## src/rtl/snn_input_loader.sv

```systemverilog
// snn_input_loader: unpacks a byte-wide image frame into single-bit input RAM writes,
// kicks snn_core, and sends the classified digit as ASCII. Optional: SNN_LOADER_TIMEOUT_EN.
module snn_input_loader #(
    parameter int NUM_BYTES = 98,
    parameter int ADDR_W    = 10,
    parameter int TIMEOUT   = 65535
) (
    input  logic              clk,
    input  logic              rst,
    input  logic              rx_rdy,
    input  logic [7:0]        rx_data,
    output logic              ram_we,
    output logic [ADDR_W-1:0] ram_addr,
    output logic              ram_data,
    output logic              snn_start,
    input  logic              snn_done,
    input  logic [3:0]        snn_digit,
    input  logic              tx_busy,
    output logic              tx_start,
    output logic [7:0]        tx_data,
    output logic              busy,
    output logic              ovr,
    output logic              err
);
    typedef enum logic [2:0] {S_IDLE, S_UNPACK, S_KICK, S_WAIT, S_SEND} state_t;

    state_t            state_q, state_d;
    logic [7:0]        hold_q, hold_d, shift_q, shift_d, res_q, res_d, tx_data_q, tx_data_d;
    logic              hold_v_q, hold_v_d;
    logic [6:0]        byte_q, byte_d;
    logic [2:0]        bit_q, bit_d;
    logic              ram_we_q, ram_we_d, ram_data_q, ram_data_d;
    logic [ADDR_W-1:0] ram_addr_q, ram_addr_d;
    logic              snn_start_q, snn_start_d, tx_start_q, tx_start_d;
    logic              busy_q, busy_d, ovr_q, ovr_d;
    logic              consume, capture;
`ifdef SNN_LOADER_TIMEOUT_EN
    localparam int CNT_W = $clog2(TIMEOUT + 1);
    logic [CNT_W-1:0]  cnt_q, cnt_d;
    logic              err_q, err_d;
`endif

    // The holding slot frees up in the same cycle IDLE consumes it, so a byte
    // arriving right then is still captured.
    assign consume = (state_q == S_IDLE) && hold_v_q;
    assign capture = rx_rdy && (!hold_v_q || consume) && (state_q == S_IDLE || state_q == S_UNPACK);

    always_comb begin
        state_d     = state_q;
        hold_d      = capture ? rx_data : hold_q;
        hold_v_d    = capture ? 1'b1 : (consume ? 1'b0 : hold_v_q);
        ovr_d       = ovr_q || (rx_rdy && !capture);
        shift_d     = shift_q;
        byte_d      = byte_q;
        bit_d       = bit_q;
        res_d       = res_q;
        ram_we_d    = 1'b0;
        ram_addr_d  = ram_addr_q;
        ram_data_d  = ram_data_q;
        snn_start_d = 1'b0;
        tx_start_d  = 1'b0;
        tx_data_d   = tx_data_q;
`ifdef SNN_LOADER_TIMEOUT_EN
        cnt_d       = cnt_q;
        err_d       = err_q;
`endif
        case (state_q)
            S_IDLE: if (hold_v_q) begin
                ram_we_d   = 1'b1;
                ram_addr_d = ADDR_W'({byte_q, 3'd0});
                ram_data_d = hold_q[0];
                shift_d    = hold_q >> 1;
                bit_d      = 3'd1;
                state_d    = S_UNPACK;
            end
            // bit_q wraps to 0 once bit 7 has been issued; that cycle closes the byte.
            S_UNPACK: if (bit_q != 3'd0) begin
                ram_we_d   = 1'b1;
                ram_addr_d = ADDR_W'({byte_q, bit_q});
                ram_data_d = shift_q[0];
                shift_d    = shift_q >> 1;
                bit_d      = bit_q + 3'd1;
            end else if (byte_q == 7'(NUM_BYTES - 1)) begin
                byte_d      = 7'd0;
                snn_start_d = 1'b1;
                state_d     = S_KICK;
            end else begin
                byte_d  = byte_q + 7'd1;
                state_d = S_IDLE;
            end
            S_KICK: begin
`ifdef SNN_LOADER_TIMEOUT_EN
                cnt_d = '0;
`endif
                state_d = S_WAIT;
            end
            S_WAIT: if (snn_done) begin
                res_d   = {4'h3, snn_digit};
                state_d = S_SEND;
`ifdef SNN_LOADER_TIMEOUT_EN
            end else if (cnt_q == CNT_W'(TIMEOUT - 1)) begin
                err_d   = 1'b1;
                res_d   = 8'h3F;
                state_d = S_SEND;
            end else begin
                cnt_d = cnt_q + 1'b1;
`endif
            end
            S_SEND: if (!tx_busy) begin
                tx_start_d = 1'b1;
                tx_data_d  = res_q;
                state_d    = S_IDLE;
            end
            default: state_d = S_IDLE;
        endcase
        busy_d = state_d != S_IDLE;
    end

    always_ff @(posedge clk or posedge rst) begin
        if (rst) begin
            state_q     <= S_IDLE;
            hold_q      <= '0;
            hold_v_q    <= 1'b0;
            shift_q     <= '0;
            byte_q      <= '0;
            bit_q       <= '0;
            res_q       <= '0;
            ram_we_q    <= 1'b0;
            ram_addr_q  <= '0;
            ram_data_q  <= 1'b0;
            snn_start_q <= 1'b0;
            tx_start_q  <= 1'b0;
            tx_data_q   <= '0;
            busy_q      <= 1'b0;
            ovr_q       <= 1'b0;
`ifdef SNN_LOADER_TIMEOUT_EN
            cnt_q       <= '0;
            err_q       <= 1'b0;
`endif
        end else begin
            state_q     <= state_d;
            hold_q      <= hold_d;
            hold_v_q    <= hold_v_d;
            shift_q     <= shift_d;
            byte_q      <= byte_d;
            bit_q       <= bit_d;
            res_q       <= res_d;
            ram_we_q    <= ram_we_d;
            ram_addr_q  <= ram_addr_d;
            ram_data_q  <= ram_data_d;
            snn_start_q <= snn_start_d;
            tx_start_q  <= tx_start_d;
            tx_data_q   <= tx_data_d;
            busy_q      <= busy_d;
            ovr_q       <= ovr_d;
`ifdef SNN_LOADER_TIMEOUT_EN
            cnt_q       <= cnt_d;
            err_q       <= err_d;
`endif
        end
    end

    assign ram_we    = ram_we_q;
    assign ram_addr  = ram_addr_q;
    assign ram_data  = ram_data_q;
    assign snn_start = snn_start_q;
    assign tx_start  = tx_start_q;
    assign tx_data   = tx_data_q;
    assign busy      = busy_q;
    assign ovr       = ovr_q;
`ifdef SNN_LOADER_TIMEOUT_EN
    assign err       = err_q;
`else
    assign err       = 1'b0;
`endif
endmodule

```

## config.mk

```make
export PLATFORM = ihp-sg13g2
export DESIGN_NAME = snn_input_loader
export DESIGN_NICKNAME = d
export VERILOG_FILES = /design/src/rtl/snn_input_loader.sv
export SDC_FILE = /design/constraint.sdc
export NUM_CORES = 1
export LEC_CHECK = 0
export CORE_ASPECT_RATIO = 0.7
export CORE_MARGIN = 22
export CORE_UTILIZATION = 40
export CTS_BUF_LIST = sg13g2_buf_4
export DETAILED_ROUTE_END_ITERATION = 16
export DONT_BUFFER_PORTS = 1
export GPL_TIMING_DRIVEN = 0
export SLEW_MARGIN = 40
export SYNTH_ARGS = -nofsm -noshare
export SYNTH_HDL_FRONTEND = slang
export SYNTH_SLANG_ARGS = --single-unit
```

## constraint.sdc

```tcl
create_clock -name clk -period 1.9 [get_ports clk]
set_clock_uncertainty 0.05 [all_clocks]
set_input_delay 0.19 -clock clk [delete_from_list [all_inputs] [get_ports clk]]
set_output_delay 0.19 -clock clk [all_outputs]
set_load 0.02 [all_outputs]
```

==> out/metrics.cfg, run 1 <==
[cells_and_area]
final_area_um2 = 4639
final_cell_mix = dfrbpq_1 (55), mux2_1 (40), buf_1 (20)
diodes = 0
area_delta_synth_final_pct = 8.808
layout.nets = 236
final_common_cell = dfrbpq_1
drive_gt1_frac = 0.07798

[sta]
drv_fanout = 0
finalSetupViolCount = 0
slew_headroom = 0.8921
worst_pin_slew_ns = 0.2706
finalCritPeriodShare = 0.7894
fmaxAchievable_mhz = 666.7
grt_setup_unrepaired = false
hold_violations = 0
hold_slack_ns = 0.02956
setup_tns_ns = 0
fin_crit_ns = 1.500
maxSlewViolCount = 0

[grt]
grt_overflow = 0
grt_pass1_wl_mm = 10.01
grt_pass1_vias = 1484
grt.total_usage = 0.04253
antenna_found_initial = 0
grt_max_degree = 9

[yosys]
yosys.area.top_type_share = 0.6319
synth-seq-area-share = 0.6319
ys_seq_elements = 55
yosysTopAreaCell = dfrbpq_1
synth_area_um2 = 4264
syn-instance-count = 185
synth_warnings = 1
synth_area_leaders = dfrbpq_1 (63%), mux2_1 (17%), o21ai_1 (1.7%)
avgSynthCellArea_um2 = 23.05
ys_types = 31

[die]
rows = 22
die_area_um2 = 21830
taps = 0
core_um2 = 10220
fp.dieW_um = 167.4
die_y_um = 130.4
initial_core_util = 0.4173
io_pins = 42

[routing]
wl_metal3_mm = 3.284
dr_wl_metal4_um = 0
wire_per_inst_um = 30.23
dr.first_iter.drc_count = 51
drcViolationCount = 0
wl_metal2_mm = 3.307
vias = 1337
first_pass_iters = 4
via_per_inst = 6.133
drt_wl_total_mm = 6.591
ant_nets = 0

[placed_design]
io_buffers = 0
hpwlAfterDp_mm = 4.991
place_area_um2 = 4373
gp_congestion = 0.5076

[clock_network]
cts_setup_buffers = 0
root_buffer = buf_4
numCtsBuffers = 9
hold_buffers = 1
cts-resized-gates = 0
cts_sinks = 55
clk_latency_ns = 0.24
clockBufferDepth = 2
cts_tree = built
path_clk_slew_ns = 0.05
htreeDepth = 3

[run_status]
status = finished clean

[critical_path]
ff2ff_setup_slack_ns = 0.40
path_class = flop to flop
critPathLaunchType = flop
crit_arrival_ns = 1.57
cp.required_ns = 1.97
end_kind = flop
cp_max_fo = 8

[power]
ir_worst_vdd_uv = 10500
leakage_uw = 0.3786
p_per_area_nw_per_um2 = 761.6

[run]
max_cap_violations = 0

[hold_path]
holdCritPathClass = primary input to flop

[where the power goes]
| group | switching [uW] | internal (uW) | total (uW) |
|---|---|---|---|
| Clock | 236 | 176 | 412 |
| Combinational | 317 | 473 | 791 |
| Sequential | 234 | 2100 | 2330 |
[stage by stage]
stage,power (uW),utilization,instances,worst slack [ns]
finish,3533,0.4540,218,0.4001
CTS,3559,0.4428,211,0.3695
global route,3717,0.4540,218,0.3103
detailed placement,3145,0.4279,200,0.3857
global placement,3101,0.4187,187,0.1042
floorplan,2948,-,187,0.4885
[cell type report]
cell class	instances	area, um^2
timing repair buffer	21	225.0
multi-input combinational	107	1404
tie	3	21.77
inverter	12	65.32
clock buffer	9	130.6
sequential	55	2694
buffer	10	92.53
fill	570	5579
clock inverter	1	5.443
[logic make-up (layout without fill, tap and decap cells)]
| group | count (synthesis) | after routing | synth area share |
|---|---|---|---|
| xor gates and xnor gates | 4 | 4 | 0.01362 |
| buffers and inverters | 22 | 53 | 0.03702 |
| other | 1 | 3 | 0.001702 |
| DFF | 55 | 55 | 0.6319 |
| muxes | 40 | 40 | 0.1702 |
| AOI/OAI and AO/OA | 20 | 20 | 0.04850 |
| and+or+nand+nor | 43 | 43 | 0.09702 |
[state kept, by name, summed over array words and instances, names as in the netlist, 3 cells and up]
signal / flops
ram_addr: 10
hold_q: 8
byte_q: 7
shift_q: 7
res_q: 5
tx_data: 5
bit_q: 3
state_q: 3
[cells in the mapped netlist]
| cell type | n |
|---|---|
| o21ai_1 | 8 |
| a22oi_1 | 1 |
| nor2b_1 | 1 |
| or4_1 | 1 |
| mux2_1 | 40 |
| xor2_1 | 1 |
| nand3b_1 | 1 |
| and3_1 | 1 |
| xnor2_1 | 3 |
| nor3_1 | 2 |
| nand2_1 | 6 |
| nand2b_1 | 6 |
| nand3_1 | 4 |
| buf_2 | 2 |
| nor2_2 | 3 |
| buf_1 | 7 |
| and2_1 | 3 |
| a21oi_1 | 5 |
| buf_8 | 1 |
| or2_1 | 2 |
| a21o_1 | 5 |
| nor2_1 | 5 |
| nand4_1 | 4 |
| tielo | 1 |
| and4_1 | 1 |
| nor2b_2 | 1 |
| inv_1 | 12 |
| nor4_1 | 1 |
| and4_2 | 1 |
| dfrbpq_1 | 55 |
| a221oi_1 | 1 |
[metal layers]
| layer | GRT usage | share of wire |
|---|---|---|
| Metal3 | 0.07725 | 0.50 |
| Metal5 | 0 | 0 |
| Metal2 | 0.09451 | 0.50 |
| Metal4 | 0 | 0 |
[worst max-delay path: stages, from the launching register on]
cell	delay [ns]
dfrbpq_1	0.19
buf_8	0.08
buf_1	0.12
nor2b_2	0.14
a221oi_1	0.19
buf_2	0.14
buf_1	0.25
mux2_1	0.22
[final timing paths]
kind                       depth (start not counted)        from           to
max                                                7  state_q[0]  ram_addr[4]
min in group asynchronous                          2         rst   tx_data[3]
min reg2reg                                        2  shift_q[6]   shift_q[6]
min                                                1  rx_data[7]    hold_q[7]
max reg2reg                                        7  state_q[0]  ram_addr[4]
max in group asynchronous                          4         rst   tx_data[1]
Power figures use the tool's default switching activity.
==> run 2, diff against run 1 <==
clock period = 1.5 ns   (was 1.9 ns; I/O delays follow)
==> run 2 against run 1 <==
Compared with the run above:
- global-route usage is 0.094 points higher
- largest cell class unchanged
- wire length increased by 1.5%
- critical endpoint unchanged
- clock power grew 27%
- via count up 2.5%
- critical path depth unchanged
==> out/metrics.cfg, run 2 (same netlist as run 1, synthesis figures left out) <==
[critical_path]
path_class = flop to flop
slowest_delay_ns = 0.20
slowest_stage = a221oi_1
crit_arrival_ns = 1.47
crit_top_cell = buf_2
cp.required_ns = 1.57
critPathLaunchType = flop
cp_max_fo = 8
end_kind = flop
crit_chain = buf_8 -> buf_1 -> nor2b_2 -> a221oi_1 -> buf_2 -> buf_2 -> mux2_1

[die]
io_pins = 42
fp.dieW_um = 167.4
taps = 0
initial_core_util = 0.4173
die_y_um = 130.4
rows = 22
die_area_um2 = 21830
core_um2 = 10220

[cells_and_area]
diodes = 0
multi_input_area_um2 = 1404
fillers = 565
drive_gt1_frac = 0.08482
final_cell_mix = dfrbpq_1 (55), mux2_1 (40), buf_1 (18)
area_delta_synth_final_pct = 11.19
layout.nets = 242
largest_reg_flops = 10
regArea_um2 = 2694
utilization = 0.4640
final_common_cell = dfrbpq_1

[sta]
drv_fanout = 0
fin_crit_ns = 1.403
fmaxAchievable_mhz = 713.0
slew_headroom = 0.9056
maxSlewViolCount = 0
worst_slack_ns = 0.09738
grt_setup_unrepaired = false
worst_pin_slew_ns = 0.2367
finalCritPeriodShare = 0.9351
hold_violations = 0
finalSetupViolCount = 0

[power]
leakage_uw = 0.3736
p_per_area_nw_per_um2 = 949.1
ir_worst_vdd_uv = 13260

[routing]
via_per_inst = 6.121
wl_metal2_mm = 3.327
wire_per_inst_um = 29.88
first_pass_iters = 4
ant_nets = 0
dr.first_iter.drc_count = 58
drt_wl_total_mm = 6.693
vias = 1371
dr_wl_metal4_um = 0
wl_metal3_mm = 3.365
drcViolationCount = 0

[placed_design]
io_buffers = 0
hpwlAfterDp_mm = 4.991
gp_congestion = 0.5076
place_ws_ns = -0.01434

[clock_network]
cts_tree = built
cts_sinks = 55
htreeDepth = 3
clk_latency_ns = 0.24
numCtsBuffers = 9
cts_setup_buffers = 0
root_buffer = buf_4
clockBufferDepth = 2
path_clk_slew_ns = 0.05

[run_status]
status = finished clean

[grt]
antenna_found_initial = 0
grt_pass1_vias = 1568
grt_overflow = 0
grt_pass1_wl_mm = 10.30
grt_max_degree = 9
grt.total_usage = 0.04347

[run]
max_cap_violations = 0

[hold_path]
holdCritPathClass = primary input to flop

-- run 2: changes by cell type in the layout (fill, tap and decap cells not counted), sizes merged --
cell / change
dlygate4sd3: +6
-- run 2: final cells by class --
cell class,count,area share
buffer,10,0.01952
clock buffer,9,0.02755
clock inverter,1,0.001148
inverter,12,0.01378
multi-input combinational,107,0.2962
sequential,55,0.5683
tie,3,0.004592
timing repair buffer,27,0.06889
-- run 2: power by group --
group | total, uW | switching [uW] | internal, uW
registers | 2950 | 298 | 2650
logic | 1020 | 410 | 614
clock network | 524 | 301 | 223
-- run 2: repair_timing --
action	CTS	global route
hold buffers	14	0
endpoints found under the setup margin	8	8
gates resized for setup	1	1
hold endpoints to repair	15	0
-- run 2: worst max-delay path, delay by kind of cell, from the launching register on --
family          cells  cell delay, ns
compound gates      1            0.20
simple gates        1            0.14
mux                 1            0.20
flops               1            0.19
buf+inv             4            0.52
-- run 2: path summary, 6_finish.rpt --
| kind | from | to | slack, ns | depth (start not counted) |
|---|---|---|---|---|
| setup / recovery | state_q[0] | ram_addr[4] | 0.1 | 7 |
| hold / removal | snn_done | state_q[1] | 0.06 | 2 |
| setup reg to reg | state_q[0] | ram_addr[4] | 0.1 | 7 |
| hold reg to reg | shift_q[6] | shift_q[6] | 0.26 | 2 |
| max in group asynchronous | rst | tx_data[1] | 0.69 | 4 |
| min in group asynchronous | rst | ram_addr[2] | 0.16 | 2 |
-- run 2: per-layer routing --
layer / up-vias / global-route usage / share of wire
Metal5: - / 0 / 0
Metal4: 0 / 0 / 0
Metal3: 0 / 0.07962 / 0.50
Metal2: 619 / 0.09575 / 0.50
Metal1: 752 / - / -
-- run 2: through the flow --
step	TNS, ns	hold WS (ns)	area, um^2	power (uW)	std cells
final	0	0.05597	4741	4500	224
after global placement	-13.50	0.2097	4278	3927	187
after detailed placement	-0.06203	0.2163	4373	3984	200
after global routing	0	0.04445	4741	4724	224
after CTS	0	0.04667	4739	4532	224
after floorplan	0	0.2043	4278	3734	187
